==> src/rtl/cpu_pkg.sv <==
// Shared CPU front-end definitions: datapath width, NOP encoding and the
// {pc, instr} record that travels from fetch through decode.
package cpu_pkg;

  localparam int unsigned XLEN = 32;

  localparam logic [XLEN-1:0] NOP = 32'h0000_0013;

  typedef struct packed {
    logic [XLEN-1:0] pc;
    logic [XLEN-1:0] instr;
  } fetch_entry_t;

endpackage : cpu_pkg

==> src/rtl/fetch_queue_if.sv <==
// Fetch-to-decode handshake bundle: enqueue side from fetch, dequeue side to decode.
interface fetch_queue_if #(
  parameter int unsigned XLEN = cpu_pkg::XLEN
);

  logic            enq_valid;
  logic            enq_ready;
  logic [XLEN-1:0] enq_pc;
  logic [XLEN-1:0] enq_instr;

  logic            deq_valid;
  logic            deq_ready;
  logic [XLEN-1:0] deq_pc;
  logic [XLEN-1:0] deq_instr;

  // The queue itself.
  modport slave (
    input  enq_valid, enq_pc, enq_instr, deq_ready,
    output enq_ready, deq_valid, deq_pc, deq_instr
  );

  // The pipeline around the queue (fetch drives, decode consumes).
  modport master (
    output enq_valid, enq_pc, enq_instr, deq_ready,
    input  enq_ready, deq_valid, deq_pc, deq_instr
  );

endinterface : fetch_queue_if

==> src/rtl/fq_storage.sv <==
// Entry array for the fetch queue: one synchronous write port at the tail,
// one asynchronous read port at the head.
module fq_storage #(
  parameter int unsigned DEPTH = 8,
  parameter int unsigned WIDTH = 64,
  localparam int unsigned PW   = $clog2(DEPTH)
) (
  input  logic             clk,
  input  logic             wr_en_i,
  input  logic [PW-1:0]    wr_addr_i,
  input  logic [WIDTH-1:0] wr_data_i,
  input  logic [PW-1:0]    rd_addr_i,
  output logic [WIDTH-1:0] rd_data_o
);

  logic [WIDTH-1:0] mem_q [DEPTH];

  // NOTE: the array has no reset; validity is tracked by the control logic, so
  // resetting storage would only cost flops and reset routing.
  always_ff @(posedge clk) begin
    if (wr_en_i) begin
      mem_q[wr_addr_i] <= wr_data_i;
    end
  end

  assign rd_data_o = mem_q[rd_addr_i];

endmodule : fq_storage

==> src/rtl/fetch_queue.sv <==
// Decoupling FIFO between fetch and decode/rename, with single-cycle flush on
// redirect. Occupancy is counted explicitly; pointers wrap naturally.
module fetch_queue
  import cpu_pkg::*;
#(
  parameter int unsigned DEPTH = 8,
  parameter int unsigned XLEN  = cpu_pkg::XLEN,
  localparam int unsigned PW   = $clog2(DEPTH),
  localparam int unsigned CW   = $clog2(DEPTH) + 1
) (
  input  logic            clk,
  input  logic            rst_n,
  input  logic            flush,
  output logic [CW-1:0]   count,
  fetch_queue_if.slave    bus
);

  localparam logic [CW-1:0] FULL_COUNT = CW'(DEPTH);

  logic [PW-1:0]     head_q, head_d;
  logic [PW-1:0]     tail_q, tail_d;
  logic [CW-1:0]     count_q, count_d;
  logic              enq_fire, deq_fire;
  logic              wr_en;
  logic [2*XLEN-1:0] wr_data;
  logic [2*XLEN-1:0] rd_data;

  assign bus.enq_ready = (count_q != FULL_COUNT);
  assign bus.deq_valid = (count_q != '0);
  assign enq_fire      = bus.enq_valid && bus.enq_ready;
  assign deq_fire      = bus.deq_valid && bus.deq_ready;

  // A handshake coinciding with flush must not leave an entry behind.
  assign wr_en   = enq_fire && !flush;
  assign wr_data = {bus.enq_pc, bus.enq_instr};

  // NOTE: every variable written here gets a default first, so no path through
  // the block can leave one unassigned and infer a latch.
  always_comb begin
    head_d  = head_q;
    tail_d  = tail_q;
    count_d = count_q;
    if (flush) begin
      head_d  = '0;
      tail_d  = '0;
      count_d = '0;
    end else begin
      if (enq_fire) tail_d = tail_q + PW'(1);
      if (deq_fire) head_d = head_q + PW'(1);
      unique case ({enq_fire, deq_fire})
        2'b10:   count_d = count_q + CW'(1);
        2'b01:   count_d = count_q - CW'(1);
        default: count_d = count_q;
      endcase
    end
  end

  // NOTE: sequential state uses non-blocking assignments so every flop samples
  // the pre-edge values regardless of statement order.
  always_ff @(posedge clk or negedge rst_n) begin
    if (!rst_n) begin
      head_q  <= '0;
      tail_q  <= '0;
      count_q <= '0;
    end else begin
      head_q  <= head_d;
      tail_q  <= tail_d;
      count_q <= count_d;
    end
  end

  fq_storage #(
    .DEPTH (DEPTH),
    .WIDTH (2 * XLEN)
  ) u_storage (
    .clk       (clk),
    .wr_en_i   (wr_en),
    .wr_addr_i (tail_q),
    .wr_data_i (wr_data),
    .rd_addr_i (head_q),
    .rd_data_o (rd_data)
  );

  // Zero the outputs when empty so decode never sees stale array contents.
  assign bus.deq_pc    = bus.deq_valid ? rd_data[2*XLEN-1:XLEN] : '0;
  assign bus.deq_instr = bus.deq_valid ? rd_data[XLEN-1:0]      : '0;
  assign count         = count_q;

endmodule : fetch_queue

==> src/flat_wrapper.sv <==
// flat-port wrapper written by rule: the top's interface ports become plain ports
module fetch_queue_flat import cpu_pkg::*;
#(
  parameter int unsigned DEPTH = 8,
  parameter int unsigned XLEN  = cpu_pkg::XLEN,
  localparam int unsigned PW   = $clog2(DEPTH),
  localparam int unsigned CW   = $clog2(DEPTH) + 1
)
  (clk, rst_n, flush, count, bus_enq_valid, bus_enq_pc, bus_enq_instr, bus_deq_ready, bus_enq_ready, bus_deq_valid, bus_deq_pc, bus_deq_instr);
  fetch_queue_if #(.XLEN(XLEN)) bus_i ();
  input  logic clk;
  input  logic rst_n;
  input  logic flush;
  output logic [CW-1:0] count;
  input wire logic [$bits(bus_i.enq_valid)-1:0] bus_enq_valid;
  input wire logic [$bits(bus_i.enq_pc)-1:0] bus_enq_pc;
  input wire logic [$bits(bus_i.enq_instr)-1:0] bus_enq_instr;
  input wire logic [$bits(bus_i.deq_ready)-1:0] bus_deq_ready;
  output wire logic [$bits(bus_i.enq_ready)-1:0] bus_enq_ready;
  output wire logic [$bits(bus_i.deq_valid)-1:0] bus_deq_valid;
  output wire logic [$bits(bus_i.deq_pc)-1:0] bus_deq_pc;
  output wire logic [$bits(bus_i.deq_instr)-1:0] bus_deq_instr;
  assign bus_i.enq_valid = bus_enq_valid;
  assign bus_i.enq_pc = bus_enq_pc;
  assign bus_i.enq_instr = bus_enq_instr;
  assign bus_i.deq_ready = bus_deq_ready;
  assign bus_enq_ready = bus_i.enq_ready;
  assign bus_deq_valid = bus_i.deq_valid;
  assign bus_deq_pc = bus_i.deq_pc;
  assign bus_deq_instr = bus_i.deq_instr;
  fetch_queue #(.DEPTH(DEPTH), .XLEN(XLEN)) u_core (.clk(clk), .rst_n(rst_n), .flush(flush), .count(count), .bus(bus_i));
endmodule
==> config.mk <==
export PLATFORM = ihp-sg13g2
export DESIGN_NAME = fetch_queue_flat
export DESIGN_NICKNAME = d
export VERILOG_FILES = /design/src/rtl/cpu_pkg.sv /design/src/rtl/fetch_queue_if.sv /design/src/rtl/fq_storage.sv /design/src/rtl/fetch_queue.sv /design/src/flat_wrapper.sv
export SDC_FILE = /design/constraint.sdc
export NUM_CORES = 1
export LEC_CHECK = 0
export ABC_AREA = 1
export BUFFER_PORTS_ARGS = -buffer_cell sg13g2_buf_1
export CAP_MARGIN = 20
export CORE_UTILIZATION = 25
export CTS_BUF_LIST = sg13g2_buf_4
export CTS_CLUSTER_SIZE = 5
export DETAILED_ROUTE_END_ITERATION = 12
export GPL_TIMING_DRIVEN = 1
export SLEW_MARGIN = 20
export SYNTH_ARGS = -nofsm -noshare
export SYNTH_HDL_FRONTEND = slang
export SYNTH_SLANG_ARGS = --single-unit
==> constraint.sdc <==
create_clock -name clk -period 1.71 [get_ports clk]
set_input_delay 0.171 -clock clk [delete_from_list [all_inputs] [get_ports clk]]
set_output_delay 0.171 -clock clk [all_outputs]
set_load 0.01 [all_outputs]
* Word-level counts from Yosys, hierarchy flattened
Memory sizes are Yosys's and may differ from the RTL's.
Cells that the tools add are included.
** Cells by class
- Add/sub/neg operators :: 4
- Equality and inequality tests :: 3
- Multiplexer cells :: 10
- Reductions and logical operators :: 8
** Operators by type and width (count)
- 2-to-1 mux 32 bit :: 2
- 2-to-1 mux 3 bit :: 4
- case mux 4 bit (2 select lines) :: 1
- adder 3 x 1 -> 3 bit (second input constant) :: 2
- adder 4 x 1 -> 4 bit (second input constant) :: 1
- 2-to-1 mux 4 bit :: 1
- inequality test 4 bit (second input constant) :: 1
- nonzero test 2 bit :: 2
- nonzero test 4 bit :: 1
- subtractor 4 x 1 -> 4 bit (second input constant) :: 1
- logical AND 1 bit :: 3
- nonzero test 3 bit :: 1
- == test 2 x 1 -> 1 bit (second input constant) :: 1
- == test 2 bit (second input constant) :: 1
- 2-to-1 mux 1 bit :: 2
- zero test 1 bit :: 1
** Word-level totals
- Bits in writable memories :: 512
- Bits in registers :: 10
- Input bits :: 69
- Output and inout port bits :: 70
- Word-level logic and storage cells :: 29
- Memories kept :: 1
** Memories
- u_core.u_storage.mem_q :: depth 8, bits a word 64, rd ports 1, clocked after memory_dff 0, wr ports 1, RTL line fq_storage.sv:16 : logic [WIDTH-1:0] mem_q [DEPTH];

* Longest topological paths before layout
Gate-level depths: netlist of run 1.
- Depth after elaboration :: 5
- Mapped depth :: 13

* By module
Synthesis of run 1 repeated with hierarchy kept, for this count alone.
** Second synthesis, totals
- Cells, all modules :: 3455
- Area, all modules :: 53904.0 µm²
** Modules (own cells, without submodules)
- fq_storage :: times used 1, cells each 3305, area an instance 52209.4 µm²
- fetch_queue :: times used 1, cells each 150, area an instance 1694.6 µm²

* Worst setup path before layout of run 1
Ideal clock, no wire load.
- Kind :: register to register
- From :: register u_core.count_q[0], in the netlist u_core.count[0]
- To :: memory u_core.u_storage.mem_q[2][11]
- Arrival :: 1.157 ns
- Cell stages (with the launch flop) :: 11
- Path slack :: 0.430 ns
- Clock period less this slack :: 1.280 ns
- Cell sequence :: dfrbpq_1 -> nor2_2 -> nand3_1 -> nand2_2 -> inv_1 -> nand3_1 -> buf_2 -> nor3_1 -> buf_4 -> buf_8 -> mux2_1
** Between the ends
- Longest elaborated chain between the ends :: 5
** Ends and longest elaborated chain
- start: declaration :: RTL line fetch_queue.sv:22 : logic [CW-1:0] count_q, count_d;
- start signal: assignment :: RTL line fetch_queue.sv:68 : count_q <= count_d;
- inequality test 4 bit :: RTL line fetch_queue.sv:28 : assign bus.enq_ready = (count_q != FULL_COUNT);
- net bus_enq_ready :: RTL line flat_wrapper.sv:19 : output wire logic [$bits(bus_i.enq_ready)-1:0] bus_enq_ready;
- logical AND 1 bit :: RTL line fetch_queue.sv:30 : assign enq_fire = bus.enq_valid && bus.enq_ready;
- logical AND 1 bit :: RTL line fetch_queue.sv:34 : assign wr_en = enq_fire && !flush;
- 2-to-1 mux 1 bit :: RTL line fq_storage.sv:21 : if (wr_en_i) begin
- 2-to-1 mux 1 bit (not written as such) :: RTL line fq_storage.sv:22 : mem_q[wr_addr_i] <= wr_data_i;
- end: declaration :: RTL line fq_storage.sv:16
The timed path passes the listed nets, and every way through them passes these cells.

* Final worst setup path of run 1
- From :: register u_core.head_q[2]
- To :: output bus_deq_pc[5]
** Between the ends
- Longest elaborated chain between the ends :: 2
** Ends and longest elaborated chain
- start: declaration :: RTL line fetch_queue.sv:20 : logic [PW-1:0] head_q, head_d;
- start signal: assignment :: RTL line fetch_queue.sv:62 : head_q <= '0;
- start signal: assignment :: RTL line fetch_queue.sv:66 : head_q <= head_d;
- memory read (8 x 64 bit)
- 2-to-1 mux 32 bit :: RTL line fetch_queue.sv:85 : assign bus.deq_pc = bus.deq_valid ? rd_data[2*XLEN-1:XLEN] : '0;
- end: declaration :: RTL line flat_wrapper.sv:21 : output wire logic [$bits(bus_i.deq_pc)-1:0] bus_deq_pc;
No other way between the ends.

==> results.cfg, run 1 <==
[detailed_routing]
postRouteWirelength_mm = 100
dr.pass1.iters = 4
wl_metal4_mm = 1.54
wl_per_cell_um = 27.1
drc = 0
ant_nets = 0
metal2Wirelength_mm = 53.7
wl_metal3_mm = 45.0
drt_iter0_drc = 963
viasPerCell = 5.49
vias = 20320

[grt]
grt_pass1_vias = 20800
grt_max_degree = 17
antenna_found_initial = 2
grt_pass1_wl_mm = 149
grt.overflow.total = 0
gr-usage-all-layers = 0.0589

[die]
nWellTaps = 0
die-area_um2 = 216000
io_pins = 139
core_um2 = 183000
floorplan.initialDensity = 0.252
die_x_um = 464
dieHeight_um = 464
num_rows = 113

[critical_path]
end_kind = primary output
start_kind = register
worstPathCellList = buf_16 > inv_16 > buf_2 > buf_16 > buf_16 > a21oi_2 > o21ai_1 > a21o_1 > a21oi_2 > buf_8
reg2reg_from = u_core.count[1]
arrival_ns = 1.67
crit_start = u_core.head_q[2]
crit_slowest_cell = dfrbpq_2
cp_common_cell = buf_16
slowest_delay_ns = 0.21
cp.required_ns = 1.54
path_class = register to primary output
crit_fanout = 8

[timing]
finalWorstSetupSlack_ns = -0.135
rsz0062_at_grt = true
period_needed_ns = 1.85
worst_pin_slew_ns = 0.298
finalMaxSlewViolations = 0
relSlewSlack = 0.881
drv_fanout = 1
min_period_over_period = 1.08
timing.fmax_mhz = 542
finalSetupViolations = 55
hold_viol = 0
finalClockSkew_ns = 0.0222

[final_layout]
most-common-layout-cells = o21ai_1 (518), dfrbpq_1 (517), tiehi (512)
n_fill_cell = 11824
final_core_util = 0.326
seq_area_um2 = 25600
layout_commonest_cell = o21ai_1
synthToLayoutAreaGrowth_pct = 29.6
antennaDiodeCount = 0
multi_input_area_um2 = 16700
finalNetCount = 3759
final_layout_size_suffix_gt1_frac = 0.179

[power]
vdd_drop_max_mv = 19.3
leakage_nw = 8100
intPower_mw = 28.1
p_clk_frac = 0.156
p_total_mw = 37.5
power_switching_share = 0.250
seqPwrFrac = 0.571
p_sw_mw = 9.36
p_comb_frac = 0.273
power.density_nw_per_um2 = 628

[cts]
clk_path_buf_depth = 3
cts_root_buf = buf_4
cts_max_level = 4
cts_buffers = 124
worstSkewPairLatency_ns = 0.54
cts_tree = done
path_clk_slew_ns = 0.04
clock_sinks = 522

[synthesis]
seq_area_frac_synth = 0.555
syn_area_um2 = 46100
synthCells = 2693
syn_avg_cell_area_um2 = 17.1
synth_seq_cells = 522
synth_warnings = 1
synthDistinctLibCells = 25

[run]
maxCapViolations = 0

[placed_design]
gp_congestion = 0.466
port_buffers = 138
dp_hpwl_mm = 73.3

[outcome]
outcome = complete, but fails checks
violations = max-fanout violations, negative setup slack

[hold_path]
hold_path.class = input pin to asynchronous set/reset pin
==> what timing repair did <==
action                                  4_1_cts  5_1_grt
endpoints found under the hold margin       519        0
pin swaps                                    63      112
endpoints found under the setup margin       84      188
hold buffers                                 68        0
setup buffers                                13       41
gates resized for setup                     425      217
==> state kept, by name, summed over array words and instances (netlist names) <==
name and flops:
u_core.count 4, u_core.head_q 3, u_core.tail_q 3, u_core.u_storage.mem_q 512
==> worst max-delay path, delay by kind of cell, from the launching register on <==
family | cells | cell delay (ns)
buf+inv | 6 | 0.47
compound gates | 4 | 0.45
flops | 1 | 0.21
==> synthesized netlist by cell type (all sizes together) <==
cell type	number	area, um2
nand2	446	3250
nor2b	2	21.8
tiehi	1	7.26
dfrbpq	522	25600
a21o	63	800
nand3	5	45.4
o21ai	518	4700
a21oi	249	2260
xnor2	1	14.5
a22oi	65	705
nand3b	1	12.7
nor2	14	120
mux2	206	3740
buf	259	2860
nor3	13	169
inv	328	1790
==> metrics by stage <==
stage	cell area, um2	hold WS, ns	cells	setup WS [ns]	setup TNS [ns]
global route	59700	0.116	3702	-0.289	-14.55
global placement	51800	0.290	3447	-0.0437	-0.400
CTS	57400	0.142	3665	-0.223	-10.19
floorplan	49800	0.268	3204	0.430	0
detailed placement	51800	0.293	3447	-0.0135	-0.0587
finish	59700	0.214	3702	-0.135	-2.66
==> power groups by stage <==
stage | clock network [mW] | registers, mW | logic (mW)
2_1_floorplan | 0 | 21.4 | 5.01
3_3_place_gp | 0 | 21.5 | 8.00
3_5_place_dp | 0 | 21.6 | 8.14
4_1_cts | 5.90 | 21.4 | 9.48
5_1_grt | 6.39 | 21.6 | 11.4
6_report | 5.84 | 21.4 | 10.3
==> logic make-up after synthesis <==
family | share of synthesized area
other cells | 0.000158
compound gates | 0.184
mux | 0.0811
buf+inv | 0.101
flops | 0.555
xor+xnor | 0.000315
simple gates | 0.0785
==> metal layers <==
| layer | part of all wire | track usage |
|---|---|---|
| Metal5 | 0.00046 | 0 |
| Metal4 | 0.015 | 0.000844 |
| Metal3 | 0.45 | 0.0983 |
| Metal2 | 0.54 | 0.140 |
==> path summary, 6_finish.rpt <==
kind | endpoint | cells past startpoint | slack [ns]
setup / recovery | bus_deq_pc[5] | 10 | -0.14
hold / removal | u_core.count[1] | 2 | 0.21
setup reg to reg | u_core.u_storage.mem_q[5][17] | 12 | 0.11
hold reg to reg | u_core.u_storage.mem_q[6][26] | 2 | 0.30
max in group asynchronous | u_core.tail_q[2] | 3 | 1.13
min in group clk | u_core.u_storage.mem_q[1][13] | 4 | 0.28
==> cell type report <==
class,count,share of cell area
Multi-Input combinational cell,1583,0.280
Inverter,328,0.0308
Clock buffer,129,0.0314
Clock inverter,9,0.000973
Timing Repair Buffer,619,0.166
Tie cell,512,0.0622
Sequential cell,522,0.428
Note: power is estimated with default switching activity, not from simulation.
==> inputs of run 2 (changes only) <==
- ABC_AREA: 1 -> unset
==> run 2 against run 1 <==
Against the previous run:
- the flow still finishes with violations (max-fanout violations, negative setup slack)
- total power fell by 12%
- non-clock buffer count fell by 169
- combinational power fell by 29%
- via count fell by 31%
- final cell count fell by 32%
- synthesized cell count fell by 40%
- sequential share of layout area rose by 4.0 points
- core utilization fell by 1.9 points
- largest power group unchanged
==> results.cfg, run 2 <==
[critical_path]
reg2reg_from = u_core.count[0]
cp.required_ns = 2.15
crit_fanout = 3
end_kind = register
arrival_ns = 2.29
r2r_setup_slack_ns = -0.14
start_kind = register
r2r_cells = 18
r2r_end = u_core.count[1]
path_class = register to register
crit_start = u_core.count[0]

[grt]
grt_pass1_vias = 16042
grt_pass1_wl_mm = 126
grt_max_degree = 17
gr-usage-all-layers = 0.0525
antenna_found_initial = 1
grt.overflow.total = 0

[final_layout]
largest_reg_flops = 512
layout.cells.non_filler = 2522
synthToLayoutAreaGrowth_pct = 21.4
layout_commonest_cell = dfrbpq_1
design_area_um2 = 54600
final_layout_size_suffix_gt1_frac = 0.194
finalNetCount = 2576
largest-register = u_core.u_storage.mem_q
antennaDiodeCount = 0
final_core_util = 0.307
most-common-layout-cells = dfrbpq_1 (516), tiehi (512), mux2_1 (501)

[detailed_routing]
ant_nets = 0
dr.pass1.iters = 4
vias = 14110
drt_iter0_drc = 598
wl_per_cell_um = 33.7
postRouteWirelength_mm = 85.0
drc = 0
viasPerCell = 5.59

[synthesis]
yosys.area.top_type = dfrbpq_1
syn_area_um2 = 45000
syn_avg_cell_area_um2 = 28.1
synth_warnings = 1
seq_area_frac_synth = 0.568
synth_seq_cells = 522
synthCells = 1603
netlist.area_leader.share = 0.568
synth_area_leaders = dfrbpq_1 (57%), mux2_1 (20%), mux4_1 (11%)
synthTopCellsByCount = dfrbpq_1 (522), mux2_1 (501), mux4_1 (128), buf_1 (101)
synth_ff_type = dfrbpq_1
yosysMostFrequentCell = dfrbpq_1
synthDistinctLibCells = 34

[cts]
cts_buffers = 125
clk_path_buf_depth = 3
clock_sinks = 522
path_clk_slew_ns = 0.04
cts_tree = done
worstSkewPairLatency_ns = 0.56
cts_root_buf = buf_4
cts_max_level = 4

[placed_design]
place_inst = 2265
port_buffers = 138
gp_congestion = 0.465
dp_hpwl_mm = 60.7
placed_cell_area_um2 = 49100

[die]
dieHeight_um = 459
floorplan.initialDensity = 0.253
nWellTaps = 0
die-area_um2 = 211000
num_rows = 111
core_um2 = 178000
io_pins = 139
die_x_um = 459

[timing]
min_period_over_period = 1.08
finalSetupViolations = 32
hold-worst-slack_ns = 0.236
rsz0062_at_grt = true
period_needed_ns = 1.85
finalWorstSetupSlack_ns = -0.141
worst_pin_slew_ns = 0.286
finalClockSkew_ns = 0.0267
finalMaxSlewViolations = 0
relSlewSlack = 0.886
hold_viol = 0
timing.fmax_mhz = 540
drv_fanout = 1

[power]
p_total_mw = 33.1
vdd_drop_max_mv = 8.68
power.density_nw_per_um2 = 606
leakage_nw = 8070

[run]
maxCapViolations = 0

[outcome]
violations = max-fanout violations, negative setup slack
outcome = complete, but fails checks

[hold_path]
hold_path.class = input pin to asynchronous set/reset pin
## run 2: cell count changes after synthesis, sizes merged, moves of 62 or more
cell	previous run	this run
a21o	63	1
a21oi	249	68
a22oi	65	0
buf	259	184
inv	328	4
mux2	206	513
mux4	0	128
nand2	446	68
nand2b	0	69
o21ai	518	3
## run 2: repair_timing
| item | in CTS | in global routing |
|---|---|---|
| pin swaps | 38 | 38 |
| setup endpoints to repair | 65 | 132 |
| setup buffers | 36 | 25 |
| hold endpoints to repair | 521 | 0 |
| cloned | 0 | 0 |
| resized for setup | 241 | 91 |
| hold buffers | 68 | 0 |
## run 2: logic make-up after synthesis
kind of cell / after synthesis / synth area share
mux: 641 / 0.316
simple gates: 169 / 0.0320
buf+inv: 188 / 0.0661
flops: 522 / 0.568
xor+xnor: 9 / 0.00290
compound gates: 73 / 0.0150
other cells: 1 / 0.000161
## run 2: worst max-delay path by stage
stage                                     to  slack, ns
3_3_place_gp   u_core.u_storage.mem_q[3][22]     -0.002
3_5_place_dp    u_core.u_storage.mem_q[6][8]     -0.008
4_1_cts                       bus_deq_pc[11]      -0.18
6_report                     u_core.count[1]      -0.14
2_1_floorplan  u_core.u_storage.mem_q[6][10]       0.35
5_1_grt                        bus_deq_pc[5]      -0.24
## run 2: metal layers
metal / up-vias / track usage / routed length (um)
Metal1: 7649 / - / -
Metal2: 6345 / 0.125 / 46000
Metal3: 112 / 0.0875 / 38000
Metal4: 4 / 0.000686 / 940
Metal5: - / 0 / 16
## run 2: per-stage QoR
stage / setup WS (ns) / setup TNS (ns)
6_report: -0.141 / -0.616
5_1_grt: -0.240 / -12.85
4_1_cts: -0.179 / -7.79
3_5_place_dp: -0.00848 / -0.0256
3_3_place_gp: -0.00235 / -0.00383
2_1_floorplan: 0.346 / 0
## run 2: critical path, cell delays in order (launching register included)
cell	delay [ns]
dfrbpq_2	0.20
buf_8	0.08
nor4_2	0.16
buf_2	0.12
buf_2	0.08
buf_2	0.08
buf_1	0.09
buf_1	0.09
buf_1	0.09
buf_1	0.07
buf_1	0.06
buf_1	0.07
buf_1	0.08
buf_1	0.07
buf_1	0.07
nor3_1	0.04
a21oi_1	0.10
xor2_1	0.13
nor2_1	0.05
## run 2: area by class of cell
cell class              instances  area (um2)
flip-flops and latches        522       25600
inverters                       4        25.4
repair buffers                450        6430
clock inverters                13        79.8
multi-input cells             892       16900
clock buffers                 129        1870
tie cells                     512        3720
fillers                     11265      123000
## run 2: report_power, final
| part | switching (mW) | internal [mW] |
|---|---|---|
| logic | 3.13 | 4.20 |
| clock network | 3.06 | 2.78 |
| registers | 0.715 | 19.2 |
| total | 6.90 | 26.2 |
==> inputs of run 3 (changes only) <==
- REMOVE_ABC_BUFFERS: unset -> 1
==> run 3 against run 2 <==
Against the previous run:
- first-iteration DRC count shrank 22%
- count of clock-buffer cells in the layout is the same
- total power decreased by 1.3%
- cell area shrank 0.67%
- final cell count shrank 0.28%
- sequential power about the same
- combinational power is 5.3% lower
- flip-flop and latch count did not move
- the flow still finishes with violations (max-fanout violations, negative setup slack)
- register-to-register slack improved by 0.22 ns
- die area is the same
- highest routed layer unchanged
- worst setup slack improved by 0.11 ns
==> results.cfg, run 3 (synthesis results as in run 2) <==
[outcome]
outcome = complete, but fails checks
violations = max-fanout violations, negative setup slack

[final_layout]
antennaDiodeCount = 0
final_layout_size_suffix_gt1_frac = 0.184
largest-register = u_core.u_storage.mem_q
n_fill_cell = 11306
largest_reg_flops = 512
layout.cells.non_filler = 2515
design_area_um2 = 54300
layout_commonest_cell = dfrbpq_1
most-common-layout-cells = dfrbpq_1 (517), tiehi (512), mux2_1 (501)
finalNetCount = 2571
synthToLayoutAreaGrowth_pct = 20.6
final_core_util = 0.305

[critical_path]
end_kind = primary output
slowest_delay_ns = 0.24
path_class = register to primary output
crit_fanout = 8
cp_common_cell = buf_16
start_kind = register
arrival_ns = 1.57
crit_slowest_cell = dfrbpq_2
cp.buffers_inverters = 5
worstPathCellList = buf_16 > buf_1 > buf_8 > buf_16 > mux4_1 > nand2_1 > a21oi_2 > buf_2
cp.required_ns = 1.54
path_delay_family = buffers and inverters

[hold_path]
hold_path.class = input pin to asynchronous set/reset pin

[placed_design]
gp_congestion = 0.466
port_buffers = 138
place_inst = 2273
dp_hpwl_mm = 60.3
placed_cell_area_um2 = 48900

[timing]
worst_pin_slew_ns = 0.341
relSlewSlack = 0.864
finalMaxSlewViolations = 0
timing.fmax_mhz = 573
drv_fanout = 1
min_period_over_period = 1.02
finalWorstSetupSlack_ns = -0.0352
rsz0062_at_grt = true
period_needed_ns = 1.75
finalClockSkew_ns = 0.0450
finalSetupViolations = 6
hold_viol = 0

[detailed_routing]
vias = 13862
dr.pass1.iters = 5
viasPerCell = 5.51
drc = 0
drt_iter0_drc = 467
postRouteWirelength_mm = 81.1
wl_per_cell_um = 32.3
ant_nets = 0

[cts]
clk_path_buf_depth = 3
path_clk_slew_ns = 0.05
cts_max_level = 4
cts_root_buf = buf_4
worstSkewPairLatency_ns = 0.55
clock_sinks = 522
cts_tree = done
cts_buffers = 124

[die]
num_rows = 111
die_x_um = 459
io_pins = 139
floorplan.initialDensity = 0.253
dieHeight_um = 459
die-area_um2 = 211000
nWellTaps = 0
core_um2 = 178000

[grt]
gr-usage-all-layers = 0.0499
grt.overflow.total = 0
grt_pass1_wl_mm = 121
antenna_found_initial = 0
grt_max_degree = 17
grt_pass1_vias = 15738

[power]
power.density_nw_per_um2 = 602
vdd_drop_max_mv = 6.97
leakage_nw = 8080

[run]
maxCapViolations = 0
## run 3: changes by cell type in the layout (fill, tap and decap cells not counted), sizes merged
cell | previous run | this run
buf | 511 | 507
inv | 17 | 14
## run 3: routing by layer
layer / global-route usage / up-vias / wire [um]
Metal5: 0 / - / 34
Metal4: 0.000157 / 10 / 394
Metal3: 0.0883 / 65 / 38700
Metal2: 0.113 / 6145 / 42000
Metal1: - / 7642 / -
## run 3: worst paths after layout
kind / from / endpoint / slack [ns] / cells after the start
min in group clk: bus_enq_instr[15] / u_core.u_storage.mem_q[5][15] / 0.30 / 3
setup reg to reg: u_core.count[1] / u_core.u_storage.mem_q[4][3] / 0.08 / 9
setup / recovery: u_core.head_q[2] / bus_deq_instr[31] / -0.04 / 8
max in group asynchronous: rst_n / u_core.count[0] / 1.15 / 3
hold reg to reg: u_core.u_storage.mem_q[1][58] / u_core.u_storage.mem_q[1][58] / 0.32 / 1
hold / removal: rst_n / u_core.count[2] / 0.21 / 2
## run 3: final cells by class
type                       count  area (um2)  share of cell area
tie                          512        3720              0.0685
multi-input combinational    892       16900               0.311
sequential                   522       25600               0.471
inverter                       4        25.4            0.000468
clock buffer                 129        1870              0.0345
timing repair buffer         446        6150               0.113
clock inverter                10        59.9             0.00110
## run 3: what timing repair did
item,4_1_cts,5_1_grt
setup buffers,23,15
pin swaps,37,21
gates resized for setup,254,71
hold buffers,68,0
setup endpoints to repair,64,206
hold endpoints to repair,521,0
## run 3: through the flow
stage	power, mW	setup WS, ns	setup TNS (ns)	hold WS (ns)
6_report	32.7	-0.0352	-0.138	0.210
5_1_grt	34.2	-0.214	-10.94	0.139
4_1_cts	32.8	-0.108	-4.35	0.168
3_5_place_dp	26.0	0.0787	0	0.309
3_3_place_gp	25.9	0.0271	0	0.308
2_1_floorplan	24.4	-3.07	-1141.69	0.224
## run 3: report_power, final
group / total [mW] / internal [mW] / switching (mW)
clock: 5.80 / 2.77 / 3.03
sequential: 20.0 / 19.2 / 0.709
combinational: 6.93 / 3.96 / 2.97
